<file path="src/rtl/lsu_rmw_ctrl.sv">
// lsu_rmw_ctrl: load/store control between the EX/MEM register and a
// byte-addressed, 4-byte-wide data memory. Converts RV32 LB/LH/LW/LBU/LHU
// and SB/SH/SW into memory transactions:
//   - loads read one word and sign/zero extend the selected low bytes,
//   - SW writes the word directly,
//   - SB/SH perform a read-modify-write so the untouched bytes survive.
//
// Optional build macro: LSU_MISALIGN_TRAP_EN
//   defined   -> halfword accesses with addr[0]!=0 and word accesses with
//                addr[1:0]!=0 are rejected with rsp_err (no memory strobe)
//   undefined -> alignment is not checked; in-range accesses are performed
//                as-is.
//
// Handshake (valid/ready): a request transfers on the rising edge where
// req_valid && req_ready are both high. req_ready is high only while the
// controller is IDLE, so the pipeline holds its request (and stalls) until
// that edge. Request inputs are sampled only on the transfer edge; outside
// it they are ignored. Completion is a one-cycle rsp_valid pulse with
// rsp_err/rsp_data, which then hold their value until the next pulse.

module lsu_rmw_ctrl #(
  parameter int MEM_BYTES = 128,
  parameter int ADDR_W    = 32
) (
  input  logic              clk,
  input  logic              reset,
  input  logic              req_valid,
  output logic              req_ready,
  input  logic              req_load,
  input  logic              req_store,
  input  logic [2:0]        req_funct3,
  input  logic [ADDR_W-1:0] req_addr,
  input  logic [31:0]       req_wdata,
  output logic [31:0]       mem_address,
  output logic [31:0]       mem_writeData,
  output logic              mem_memRead,
  output logic              mem_memWrite,
  input  logic [31:0]       mem_rdata,
  output logic              rsp_valid,
  output logic              rsp_err,
  output logic [31:0]       rsp_data,
  output logic [2:0]        dbg_state
);

  // Controller states. IDLE is the reset state and the only accepting one.
  typedef enum logic [2:0] {
    IDLE   = 3'd0,
    LOAD   = 3'd1,
    WRITE  = 3'd2,
    RMW_RD = 3'd3,
    RMW_WR = 3'd4,
    RESP   = 3'd5
  } state_t;

  state_t state;
  state_t state_next;

  // Request fields captured on the accept edge. The access kind is not
  // stored separately: the state path chosen at accept already encodes it.
  logic [ADDR_W-1:0] addr_q;
  logic [2:0]        funct3_q;
  logic [31:0]       wdata_q;

  // Upper bytes of the old memory word for the sub-word merge; the low
  // byte is always replaced, so it is never kept.
  logic [31:8] merge_q;

  // Request decode and error detection.
  logic              accept;
  logic              kind_bad;
  logic              f3_legal;
  logic [ADDR_W:0]   end_addr;
  logic              range_bad;
  logic              misalign;
  logic              req_err;

  // Datapath helpers.
  logic [31:0]       load_ext;
  logic [31:0]       merged;

  assign accept   = req_valid && req_ready;
  assign kind_bad = (req_load == req_store);

  // One extra bit keeps addr+4 from wrapping near the top of the space.
  assign end_addr  = {1'b0, req_addr} + (ADDR_W+1)'(4);
  assign range_bad = (end_addr > (ADDR_W+1)'(MEM_BYTES));

`ifdef LSU_MISALIGN_TRAP_EN
  // funct3[1:0] gives the access size: 01 = halfword, 10 = word.
  assign misalign = ((req_funct3[1:0] == 2'b01) && req_addr[0]) ||
                    ((req_funct3[1:0] == 2'b10) && (req_addr[1:0] != 2'b00));
`else
  assign misalign = 1'b0;
`endif

  assign req_err = kind_bad || !f3_legal || range_bad || misalign;

  // Legal funct3 codes differ between loads and stores.
  always_comb begin
    f3_legal = 1'b0;
    if (req_load) begin
      case (req_funct3)
        3'd0, 3'd1, 3'd2, 3'd4, 3'd5: f3_legal = 1'b1;
        default:                      f3_legal = 1'b0;
      endcase
    end else begin
      case (req_funct3)
        3'd0, 3'd1, 3'd2: f3_legal = 1'b1;
        default:          f3_legal = 1'b0;
      endcase
    end
  end

  // Load result extension from the raw memory word (little-endian: the
  // addressed byte is bits [7:0]).
  always_comb begin
    case (funct3_q)
      3'd0:    load_ext = {{24{mem_rdata[7]}}, mem_rdata[7:0]};
      3'd1:    load_ext = {{16{mem_rdata[15]}}, mem_rdata[15:0]};
      3'd4:    load_ext = {24'h000000, mem_rdata[7:0]};
      3'd5:    load_ext = {16'h0000, mem_rdata[15:0]};
      default: load_ext = mem_rdata;
    endcase
  end

  // Sub-word store merge: funct3_q[0] selects SH, otherwise SB.
  assign merged = funct3_q[0] ? {merge_q[31:16], wdata_q[15:0]}
                              : {merge_q[31:8],  wdata_q[7:0]};

  // State register.
  always_ff @(posedge clk or negedge reset) begin
    if (!reset) begin
      state <= IDLE;
    end else begin
      state <= state_next;
    end
  end

  // Next-state selection; the access path is decided once, at accept.
  always_comb begin
    state_next = state;
    case (state)
      IDLE: begin
        if (accept) begin
          if (req_err) begin
            state_next = RESP;
          end else if (req_load) begin
            state_next = LOAD;
          end else if (req_funct3 == 3'd2) begin
            state_next = WRITE;
          end else begin
            state_next = RMW_RD;
          end
        end
      end
      LOAD:    state_next = RESP;
      WRITE:   state_next = RESP;
      RMW_RD:  state_next = RMW_WR;
      RMW_WR:  state_next = RESP;
      RESP:    state_next = IDLE;
      default: state_next = IDLE;
    endcase
  end

  // Handshake, memory strobes and write data decoded purely from state, so
  // a reset drops every strobe in the same instant as the state.
  always_comb begin
    req_ready     = 1'b0;
    mem_memRead   = 1'b0;
    mem_memWrite  = 1'b0;
    rsp_valid     = 1'b0;
    mem_writeData = 32'h0;
    case (state)
      IDLE:   req_ready = 1'b1;
      LOAD:   mem_memRead = 1'b1;
      WRITE: begin
        mem_memWrite  = 1'b1;
        mem_writeData = wdata_q;
      end
      RMW_RD: mem_memRead = 1'b1;
      RMW_WR: begin
        mem_memWrite  = 1'b1;
        mem_writeData = merged;
      end
      RESP:   rsp_valid = 1'b1;
      default: begin
        req_ready = 1'b0;
      end
    endcase
  end

  // Capture the request on the accept edge; held for the whole transaction.
  always_ff @(posedge clk or negedge reset) begin
    if (!reset) begin
      addr_q   <= '0;
      funct3_q <= 3'd0;
      wdata_q  <= 32'h0;
    end else if (accept) begin
      addr_q   <= req_addr;
      funct3_q <= req_funct3;
      wdata_q  <= req_wdata;
    end
  end

  // Keep the old upper bytes read during the first half of a sub-word store.
  always_ff @(posedge clk or negedge reset) begin
    if (!reset) begin
      merge_q <= 24'h000000;
    end else if (state == RMW_RD) begin
      merge_q <= mem_rdata[31:8];
    end
  end

  // Response registers change only on the edge that enters RESP, so they
  // stay stable from one rsp_valid pulse to the next.
  always_ff @(posedge clk or negedge reset) begin
    if (!reset) begin
      rsp_err  <= 1'b0;
      rsp_data <= 32'h0;
    end else begin
      case (state)
        IDLE: begin
          if (accept && req_err) begin
            rsp_err  <= 1'b1;
            rsp_data <= 32'h0;
          end
        end
        LOAD: begin
          rsp_err  <= 1'b0;
          rsp_data <= load_ext;
        end
        WRITE, RMW_WR: begin
          rsp_err  <= 1'b0;
          rsp_data <= 32'h0;
        end
        default: begin
          rsp_err  <= rsp_err;
          rsp_data <= rsp_data;
        end
      endcase
    end
  end

  assign mem_address = 32'(addr_q);
  assign dbg_state   = state;

endmodule

</file>
<file path="config.mk">
export PLATFORM = ihp-sg13g2
export DESIGN_NAME = lsu_rmw_ctrl
export DESIGN_NICKNAME = d
export VERILOG_FILES = /design/src/rtl/lsu_rmw_ctrl.sv
export SDC_FILE = /design/constraint.sdc
export NUM_CORES = 1
export LEC_CHECK = 0
export BUFFER_PORTS_ARGS = -buffer_cell sg13g2_buf_2
export CAP_MARGIN = 20
export CELL_PAD_IN_SITES_DETAIL_PLACEMENT = 0
export CELL_PAD_IN_SITES_GLOBAL_PLACEMENT = 1
export CORE_MARGIN = 24
export CORE_UTILIZATION = 30
export DETAILED_ROUTE_END_ITERATION = 10
export MAX_ROUTING_LAYER = Metal4
export PLACE_DENSITY_LB_ADDON = 0.1
export SLEW_MARGIN = 30
export SYNTH_ARGS = -nofsm -noshare
export SYNTH_HDL_FRONTEND = slang
export SYNTH_SLANG_ARGS = --single-unit
</file>
<file path="constraint.sdc">
create_clock -name clk -period 1.9 [get_ports clk]
set_clock_uncertainty 0.15 [all_clocks]
set_input_delay 0.095 -clock clk [delete_from_list [all_inputs] [get_ports clk]]
set_output_delay 0.095 -clock clk [all_outputs]
set_load 0.02 [all_outputs]
</file>
After elaboration in Yosys (flattened, before gate mapping)
Cells that the tools add are included.
{"block": "word_totals", "out_inout_bits": 104, "inputBits": 104, "regBits": 127, "elab_cells": 60}
{"block": "op_classes", "eq_ne": 15, "n_mux": 19, "addsub": 1, "order_cmp": 1, "reduce_logical": 17}
{"operator": "32-bit case mux with 4 select lines", "count": 1}
{"operator": "32-bit case mux with 3 select lines", "count": 1}
{"operator": "32-bit case mux with 2 select lines", "count": 1}
{"operator": "32-bit by 3-bit adder with 33-bit output, second input constant", "count": 1}
{"operator": "33-bit by 8-bit greater-than comparator with 1-bit output, second input constant", "count": 1}
{"operator": "32-bit two-way mux", "count": 1}
{"operator": "3-bit equality test, second input constant", "count": 6}
{"operator": "16-bit two-way mux", "count": 1}
{"operator": "3-bit by 1-bit equality test with 1-bit output, second input constant", "count": 3}
{"operator": "3-bit by 2-bit equality test with 1-bit output, second input constant", "count": 3}
{"operator": "3-bit logical NOT", "count": 3}
{"operator": "1-bit two-way mux", "count": 9}
{"operator": "3-bit case mux with 3 select lines", "count": 1}
{"operator": "3-bit two-way mux", "count": 2}
{"operator": "3-bit OR reduction", "count": 2}
{"operator": "5-bit OR reduction", "count": 1}
{"operator": "2-bit != test, second input constant", "count": 2}
{"operator": "2-bit AND reduction", "count": 2}
{"operator": "2-bit OR reduction", "count": 2}
{"operator": "3-bit nonzero test", "count": 1}
{"operator": "1-bit logical AND", "count": 2}
{"operator": "1-bit logical OR", "count": 2}
{"operator": "2-bit two-way mux", "count": 1}
{"operator": "1-bit case mux with 2 select lines", "count": 1}
{"operator": "3 further kinds", "count": 3}

Logic depth before layout (Yosys ltp)
Gate-level depths: netlist (run 1).
{"block": "logic_depth", "depth_word": 10, "mapped_depth": 9, "depth_no_buf": 6}

Least setup slack after synthesis (run 1)
No wires, ideal clock.
{"block": "synth_timing", "kind": "register to register", "startpoint": "register state[0], in the netlist dbg_state[0]", "endpoint": "register rsp_data[0]", "setup_ns": 0.122, "path_slack_ns": 0.327, "required_ns": 1.628, "synth_period_minus_slack_ns": 1.573, "path_buffers": 4, "arrival_ns": 1.301, "stages_incl_launch_ff": 10, "path_cell_list": "dfrbpq_1 > buf_1 > nor2b_1 > and2_1 > buf_2 > nor2_1 > buf_2 > buf_1 > a22oi_1 > o21ai_1"}
{"block": "synth_between", "elab_chain_cells": 6, "word_cells_on_any_way": 12, "classes_between": "eq/ne (4); mux (2); reduce/logical (6)"}
{"element": "from (decl)", "line": "55", "text": "state_t state;"}
{"element": "from (signal assigned)", "line": "135", "text": "state <= state_next;"}
{"element": "3-bit logical NOT", "line": "173, 221"}
{"element": "1-bit two-way mux", "line": "173", "text": "case (state)"}
{"element": "1-bit logical AND", "line": "81", "text": "assign accept = req_valid && req_ready;"}
{"element": "1-bit logical AND", "line": "223", "text": "if (accept && req_err) begin"}
{"element": "2-bit != test (no source line)"}
{"element": "2-bit AND reduction (no source line)"}
{"element": "to (signal assigned)", "line": "230", "text": "rsp_data <= load_ext;"}
{"element": "to (signal assigned)", "line": "238", "text": "rsp_data <= rsp_data;"}
{"element": "to (decl)", "line": "41", "text": "output logic [31:0] rsp_data,"}
Parallel ways exist; a longest one is shown, timed or not.
A chain may end at the register's enable or synchronous reset.

Final worst setup path (run 1)
{"block": "layout_timing", "startpoint": "register state[2], in the netlist dbg_state[2]", "endpoint": "output mem_writeData[28]"}
{"block": "layout_between", "elab_chain_cells": 2, "word_cells_on_any_way": 3, "classes_between": "eq/ne (2); mux (1)"}
{"element": "3-bit equality test / 3-bit by 2-bit equality test with 1-bit output (equally long branches)", "line": "173"}
{"element": "32-bit case mux with 2 select lines (*)", "line": "173"}
{"element": "to (decl)", "line": "35", "text": "output logic [31:0] mem_writeData,"}
Every way passes the cells marked *; elsewhere a longest branch is shown, timed or not.

==> results_dict.tcl, run 1 <==
set metrics [dict create \
    status "finished, violations left" \
    failed_checks "max-fanout violations" \
    grt.overflow.total 0 \
    clk_pin_slew_ns 0.02 \
    setup_viol 0 \
    worstSetupPathType "flip-flop to primary output" \
    die_y_um 241 \
    slew_violations 0 \
    fin_hold_ws_ns 0.130 \
    r2r_slack_ns 0.36 \
    clock.fmax_mhz 565 \
    cp.arrival_ns 1.52 \
    port_buffers 207 \
    stdcell_count 976 \
    finalHoldViolCount 0 \
    gp_congestion 0.707 \
    taps 0 \
    max_slew_margin_pct 89.1 \
    viasPerCell 5.72 \
    grt_pass1_vias 6348 \
    worst_hold_path_type "primary input to flip-flop" \
    antenna_found_initial 0 \
    r2r-start "dbg_state[0]" \
    io_pins 208 \
    timing.rr.end "rsp_data[9]" \
    rsz0062_at_grt "false" \
    cts_sinks 127 \
    final_cell_mix "buf_2 (216), dfrbpq_1 (127), dlygate4sd3_1 (103)" \
    tightest_slew_ns 0.273 \
    n_antenna_cell 0 \
    hold_end "dbg_state[1]" \
    synth_area_sq_mm 0.0111 \
    avgSynthCellArea_sq_um 19.3 \
    fill_cells 2160 \
    synthesis.nets 681 \
    cts_root_buffer "buf_8" \
    cp-end-kind "primary output" \
    final.setup.tns_ns 0 \
    vdd_ir_drop_max_uv 16200 \
    power_density_mw_per_mm2 748 \
    startpoint_type "flip-flop" \
    design_area_sq_mm 0.0164 \
    hold_path.startpoint "req_load" \
    cts-htree-levels 5 \
    required_ns 1.65 \
    finalCritPeriodShare_pct 93.1 \
    area_delta_synth_final_pct 47.8 \
    row_count 50 \
    track_usage_pct 9.69 \
    fin_crit_ns 1.77 \
    routed_wirelength_mm 30.6 \
    drc_errors 0 \
    clk_latency_ns 0.36 \
    placed_cells 822 \
    timing.critical_path.fanout_max 8 \
    wl_per_cell_um 31.4 \
    drive_above_1_share_pct 27.7 \
    final_nets 1081 \
    grt_pass1_wl_mm 45.7 \
    final_common_cell "buf_2" \
    power.total_w 0.0123 \
    syn_inst 577 \
    drt_iter0_markers 292 \
    ys_ff_latch 127 \
    die_w_um 241 \
    clockBufferDepth 3 \
    hold_depth 3 \
    drtAntennaViolNets 0 \
    die-area_sq_mm 0.0579 \
    coreArea_sq_mm 0.0364 \
    dr_total_vias 5585 \
    leakagePower_nw 1380 \
    dp_hpwl_mm 24.4 \
    yosysSeqAreaShare_pct 55.9 \
    drv_cap 0 \
    cts_tree "built" \
    cts_buffers 49 \
    first_pass_iters 4 \
    grt_max_degree 17 \
    placed_area_sq_mm 0.0132 \
    synth_cell_types 27 \
    start_util_pct 30.6 \
    ff2ff_path_depth 8 \
    yosysWarnings 1 \
    drv_fanout 1 \
]
-- power breakdown --
part	internal (W)	switching (W)	total, W
logic	0.00158	0.00184	0.00342
registers	0.00499	0.000393	0.00538
clock network	0.00249	0.000999	0.00349
total	0.00906	0.00323	0.0123
-- Yosys cell counts --
cell,instances,area [sq um]
nand4_1,23,250
buf_2,7,63.5
buf_8,2,47.2
nor2_1,7,50.8
and3_1,2,25.4
nor2b_1,3,27.2
a21oi_1,1,9.07
inv_1,29,158
nor4_1,5,54.4
mux2_1,88,1600
or3_1,2,25.4
and2_1,43,390
dfrbpq_1,127,6220
nor4_2,2,43.5
buf_4,2,29.0
o21ai_1,33,299
a21o_1,19,241
nand2_1,52,377
nor3_1,7,63.5
buf_1,37,269
nand3_1,36,327
a22oi_1,41,445
xor2_1,1,14.5
nand2b_1,4,36.3
a21oi_2,1,14.5
xnor2_1,2,29.0
or4_1,1,14.5
-- registers in the layout, indices dropped and copies added, names as in the netlist --
name	flops
rsp_err	1
mem_address	32
funct3_q	3
merge_q	24
rsp_data	32
wdata_q	32
dbg_state	3
-- what timing repair did --
item	in CTS	in global routing
endpoints found under the hold margin	131	0
setup endpoints to repair	0	37
hold buffers	103	0
setup buffers	0	1
gates resized for setup	0	4
-- cells by family (layout without fill, tap and decap cells) --
| family | after synthesis | count (layout) | share of synthesized area, % |
|---|---|---|---|
| xor gates and xnor gates | 3 | 3 | 0.392 |
| DFF | 127 | 127 | 55.9 |
| buffers and inverters | 77 | 476 | 5.09 |
| and+or+nand+nor | 187 | 187 | 15.2 |
| AOI/OAI and AO/OA | 95 | 95 | 9.07 |
| muxes | 88 | 88 | 14.4 |
-- worst max-delay path, cell delays in order, from the launching register on --
cell and delay [ns]:
dfrbpq_1 0.22, buf_1 0.13, nor3_1 0.20, buf_2 0.18, buf_1 0.19, a22oi_1 0.11
inv_1 0.04, buf_2 0.10
-- worst max path at each step --
stage                            start                 to  slack, ns  cells past startpoint
final                     dbg_state[2]  mem_writeData[28]       0.13                      7
after global routing       req_addr[6]       rsp_data[22]       0.02                     11
after CTS                  req_addr[3]       rsp_data[22]       0.04                     10
after global placement     req_addr[3]       rsp_data[24]       0.12                      9
after floorplan           dbg_state[0]        rsp_data[0]       0.33                      9
after detailed placement   req_addr[3]       rsp_data[23]       0.04                      9
-- area by class of cell --
cell class	count	area [sq um]	share of cell area (%)
clock inverters	1	5.44	0.0331
clock buffers	49	1500	9.15
flip-flops and latches	127	6220	37.8
inverters	29	158	0.960
repair buffers	397	4210	25.6
multi-input cells	373	4340	26.4
-- layer usage --
layer   wire length, um  GRT usage (%)  part of all wire (%)  up-vias
Metal3            15100           12.3                    49       42
Metal1                -              -                     -     2940
Metal2            15400           16.1                    50     2603
Metal4              145              0                  0.47        0
Metal5                0              -                     0        -
-- stage by stage --
stage                     worst slack, ns  utilization (%)
after global routing               0.0170             45.2
after CTS                          0.0417             45.2
final                               0.130             45.2
after global placement              0.116             36.4
after floorplan                     0.327                -
after detailed placement           0.0379             36.4
Note: power is estimated with default switching activity, not from simulation.
==> inputs of run 2 (changes only) <==
--- a/constraint.sdc
+++ b/constraint.sdc
@@ -4,2 +4,2 @@
 set_output_delay 0.095 -clock clk [all_outputs]
-set_load 0.02 [all_outputs]
+set_load 0.01 [all_outputs]
==> run 2 against run 1 <==
Net effect: the flow still finishes with violations (max-fanout violations); first-iteration DRC count grew 0.34%; fmax grew 0.51%; clock power is essentially flat; cell area is essentially flat; highest routed layer unchanged; worst hold slack is the same; sequential power is essentially flat; utilization is essentially flat.
==> results_dict.tcl, run 2 (synthesis results as in run 1) <==
set metrics [dict create \
    clk_pin_slew_ns 0.02 \
    cts_buffers 49 \
    finalHoldViolCount 0 \
    slew_violations 0 \
    final.setup.tns_ns 0 \
    final_cell_mix "buf_2 (216), dfrbpq_1 (127), dlygate4sd3_1 (103)" \
    grt_pass1_wl_mm 45.7 \
    cp.arrival_ns 1.85 \
    drv_fanout 1 \
    viasPerCell 5.72 \
    grt_max_degree 17 \
    grt.overflow.total 0 \
    first_pass_iters 4 \
    vdd_ir_drop_max_uv 16200 \
    clock.fmax_mhz 568 \
    antenna_found_initial 0 \
    crit_path_top_delay_cell "dlygate4sd3_1" \
    taps 0 \
    placed_area_sq_mm 0.0132 \
    required_ns 1.99 \
    failed_checks "max-fanout violations" \
    max_slew_margin_pct 87.9 \
    tightest_slew_ns 0.303 \
    finalCritPeriodShare_pct 92.7 \
    die-area_sq_mm 0.0579 \
    leakagePower_nw 1380 \
    die_w_um 241 \
    drtAntennaViolNets 0 \
    final_common_cell "buf_2" \
    worst_hold_path_type "primary input to flip-flop" \
    cts_tree "built" \
    final_nets 1081 \
    crit_path_frequent_cell "nand4_1" \
    grt_pass1_vias 6348 \
    port_buffers 207 \
    r2r_slack_ns 0.36 \
    clk_latency_ns 0.36 \
    gp_congestion 0.707 \
    drt_iter0_markers 293 \
    n_antenna_cell 0 \
    timing.critical_path.fanout_max 8 \
    worstSetupPathType "primary input to flip-flop" \
    crit_chain "dlygate4sd3_1 > buf_2 > nand4_1 > nor4_2 > buf_2 > nand4_1 > nand3_1 > buf_1 > buf_1 > nand4_1 > nand3_1" \
    power_density_mw_per_mm2 728 \
    slowest_delay_ns 0.35 \
    io_pins 208 \
    start_util_pct 30.6 \
    track_usage_pct 9.69 \
    drive_above_1_share_pct 27.6 \
    area_delta_synth_final_pct 47.8 \
    cts-htree-levels 5 \
    crit_buf_inv 5 \
    startpoint_type "primary input" \
    status "finished, violations left" \
    coreArea_sq_mm 0.0364 \
    fin_util_pct 45.2 \
    drv_cap 0 \
    dp_hpwl_mm 24.4 \
    rsz0062_at_grt "false" \
    design_area_sq_mm 0.0164 \
    fin_crit_ns 1.76 \
    cp-end-kind "flip-flop" \
    row_count 50 \
    clockBufferDepth 3 \
    critical_path.top_delay_family "buffers and inverters" \
    drc_errors 0 \
    cts_root_buffer "buf_8" \
    fin_hold_ws_ns 0.130 \
    wl_per_cell_um 31.4 \
    cts_sinks 127 \
    dr_total_vias 5585 \
    setup_viol 0 \
    die_y_um 241 \
    routed_wirelength_mm 30.6 \
]
## run 2: cell count changes in the layout (fill, tap and decap cells not counted)
cell and change:
nor2b_1 +1, nor2b_2 -1
## run 2: worst reg2reg max path: cells and delay by family (launching register included)
kind,cells,stage delay [ns]
AO/OA/AOI/OAI,2,0.16
buffers and inverters,3,0.41
flip-flops,1,0.24
AND/OR/NAND/NOR,3,0.47
## run 2: per-layer routing
metal / vias up / routed length (um) / track usage, %
Metal5: - / 0 / -
Metal4: 0 / 145 / 0
Metal3: 42 / 15100 / 12.3
Metal2: 2603 / 15400 / 16.1
Metal1: 2940 / - / -
## run 2: repair_timing
| item | 4_1_cts | 5_1_grt |
|---|---|---|
| setup buffers | 0 | 1 |
| resized for setup | 0 | 3 |
| hold endpoints to repair | 131 | 0 |
| hold buffers | 103 | 0 |
| endpoints found under the setup margin | 0 | 32 |
## run 2: stage by stage
stage | setup WS [ns] | instances | total power, W
5_1_grt | 0.00577 | 976 | 0.0126
6_report | 0.139 | 976 | 0.0120
3_3_place_gp | 0.116 | 822 | 0.00836
4_1_cts | 0.0417 | 975 | 0.0121
2_1_floorplan | 0.451 | 577 | 0.00700
3_5_place_dp | 0.0379 | 822 | 0.00840
## run 2: path summary, 6_finish.rpt
kind | startpoint | to | cells after the start
min reg2reg | mem_address[2] | mem_address[2] | 2
min in group asynchronous | reset | mem_address[12] | 3
max | req_addr[6] | rsp_data[22] | 11
min | req_load | dbg_state[1] | 3
max in group asynchronous | reset | mem_address[10] | 5
max reg2reg | dbg_state[0] | rsp_data[9] | 8
## run 2: final cells by class
cell class | count | area, sq um
Multi-Input combinational cell | 373 | 4340
Inverter | 29 | 158
Fill cell | 2161 | 19900
Sequential cell | 127 | 6220
Clock inverter | 1 | 5.44
Clock buffer | 49 | 1500
Timing Repair Buffer | 397 | 4210
## run 2: power breakdown
part | switching (W) | internal, W | total [W]
combinational | 0.00153 | 0.00156 | 0.00310
clock | 0.000999 | 0.00249 | 0.00349
sequential | 0.000392 | 0.00499 | 0.00538
total | 0.00292 | 0.00905 | 0.0120
==> inputs of run 3 (changes only) <==
==> constraint.sdc (replaced) <==
create_clock -name clk -period 1.9 [get_ports clk]
set_clock_uncertainty 0.15 [all_clocks]
set_input_delay 0.285 -clock clk [delete_from_list [all_inputs] [get_ports clk]]
set_output_delay 0.285 -clock clk [all_outputs]
set_load 0.01 [all_outputs]
==> run 3 against run 2 <==
Net effect: the flow still finishes with violations (max-fanout violations); sequential cell count stayed put; clock-buffer cell count stayed put; largest cell class unchanged; global-route usage is 0.094 points higher; non-clock buffer count is 9 higher; cell area is 0.85% higher; die area stayed put; first-iteration DRC count is 18% lower.
==> results_dict.tcl, run 3 (synthesis results as in run 1) <==
set metrics [dict create \
    die_y_um 241 \
    taps 0 \
    n_antenna_cell 0 \
    cts_buffers 49 \
    hold_path.startpoint "rsp_err" \
    clock.fmax_mhz 568 \
    dp_hpwl_mm 24.7 \
    drv_cap 0 \
    gp_congestion 0.707 \
    grt_max_degree 17 \
    wl_metal3_mm 15.1 \
    viasPerCell 5.66 \
    die_w_um 241 \
    finalCritPeriodShare_pct 92.6 \
    grt_pass1_vias 6308 \
    grt_pass1_wl_mm 45.9 \
    hold_end "rsp_err" \
    gr-max-usage-layer "Metal2" \
    port_buffers 207 \
    first_pass_iters 4 \
    r2r_slack_ns 0.32 \
    finalHoldViolCount 0 \
    clockBufferDepth 3 \
    r2r-start "dbg_state[2]" \
    drc_errors 0 \
    p_comb_share_pct 26.0 \
    max_slew_margin_pct 89.4 \
    p_sw_w 0.00294 \
    antenna_found_initial 0 \
    final_cell_mix "buf_2 (226), dfrbpq_1 (126), dlygate4sd3_1 (101)" \
    failed_checks "max-fanout violations" \
    required_ns 1.98 \
    fill_cells 2174 \
    internal_power_w 0.00907 \
    startpoint_type "primary input" \
    cts-htree-levels 5 \
    final.setup.tns_ns 0 \
    clkPwrFrac_pct 29.1 \
    grt_use_metal4_pct 0 \
    start_util_pct 30.6 \
    pwr-share-seq_pct 44.9 \
    vdd_ir_drop_max_uv 9300 \
    cts_sinks 127 \
    cts_root_buffer "buf_8" \
    worst_hold_path_type "flip-flop to flip-flop" \
    track_usage_pct 9.78 \
    area_delta_synth_final_pct 49.0 \
    drt_iter0_markers 240 \
    design_area_sq_mm 0.0166 \
    worstSetupPathType "primary input to flip-flop" \
    row_count 50 \
    final_common_cell "buf_2" \
    dr_total_vias 5577 \
    hold_depth 2 \
    slew_violations 0 \
    coreArea_sq_mm 0.0364 \
    drt-metal2-wl_mm 15.6 \
    fin_crit_ns 1.76 \
    power_density_mw_per_mm2 724 \
    clk_latency_ns 0.37 \
    wl_per_cell_um 31.4 \
    timing.critical_path.fanout_max 8 \
    io_pins 208 \
    cts_tree "built" \
    global_route.usage.metal2_pct 16.0 \
    cp.arrival_ns 1.84 \
    grtUsagemetal3_pct 12.5 \
    leakagePower_nw 1370 \
    cp-end-kind "flip-flop" \
    final_nets 1090 \
    placed_area_sq_mm 0.0133 \
    clk_pin_slew_ns 0.02 \
    status "finished, violations left" \
    grt.overflow.total 0 \
    dr_wl_metal4_um 178 \
    startpoint "req_addr[14]" \
    die-area_sq_mm 0.0579 \
    drive_above_1_share_pct 29.6 \
    timing.rr.end "rsp_data[24]" \
    drv_fanout 1 \
    ff2ff_path_depth 9 \
    tightest_slew_ns 0.265 \
    drtAntennaViolNets 0 \
    routed_wirelength_mm 30.9 \
    rsz0062_at_grt "false" \
    fin_util_pct 45.6 \
    swShare_pct 24.5 \
    setup_viol 0 \
]
==> run 3: cell types whose count changed in the layout (fill, tap and decap cells not counted), moves of 2 or more <==
cell	previous run	this run
dlygate4sd3_1	103	101
buf_1	77	74
nor2_1	7	5
buf_4	1	4
nor2_2	0	2
buf_2	216	226
==> run 3: cell type report <==
cell class	instances	area (sq um)	area share [%]
flip-flops and latches	127	6220	37.5
clock buffers	49	1500	9.07
multi-input cells	373	4370	26.4
inverters	29	160	0.963
repair buffers	406	4320	26.0
clock inverters	1	5.44	0.0328
==> run 3: repair_timing <==
action / CTS / global route
resized for setup: 3 / 14
hold endpoints to repair: 101 / 0
setup buffers: 0 / 6
hold buffers: 101 / 0
setup endpoints to repair: 24 / 62
pin swaps: 0 / 1
==> run 3: routing by layer <==
layer   share of wire [%]  vias to the layer above
Metal1                  -                     2960
Metal4               0.58                        0
Metal5                  0                        -
Metal3                 49                       43
Metal2                 51                     2574
==> run 3: worst max-delay path, cell delays in order <==
cell and delay [ns]:
dlygate4sd3_1 0.36, buf_2 0.09, nor4_1 0.15, nand3_1 0.16
o21ai_1 0.11, a21o_1 0.18, nand3_1 0.24, buf_8 0.15
o21ai_1 0.10
==> run 3: worst max path at each step <==
stage / to / cells past startpoint
final: rsp_data[13] / 9
after global routing: rsp_data[9] / 10
after CTS: mem_writeData[2] / 6
after detailed placement: rsp_data[24] / 9
after global placement: rsp_data[24] / 9
after floorplan: rsp_data[6] / 9
==> run 3: stage by stage <==
stage	power, W	hold WS, ns	worst slack, ns	cells
2_1_floorplan	0.00700	0.138	0.263	577
3_3_place_gp	0.00837	0.127	0.0140	828
3_5_place_dp	0.00844	0.134	-0.0341	828
4_1_cts	0.0121	0.141	0.0168	979
6_report	0.0120	0.138	0.141	985
5_1_grt	0.0126	0.152	0.00177	985
==> run 3: power by group through the flow <==
stage	sequential [W]	clock, W	combinational [W]
floorplan	0.00540	0	0.00160
global placement	0.00540	0	0.00298
detailed placement	0.00541	0	0.00303
CTS	0.00539	0.00355	0.00317
global route	0.00548	0.00369	0.00346
finish	0.00539	0.00350	0.00312
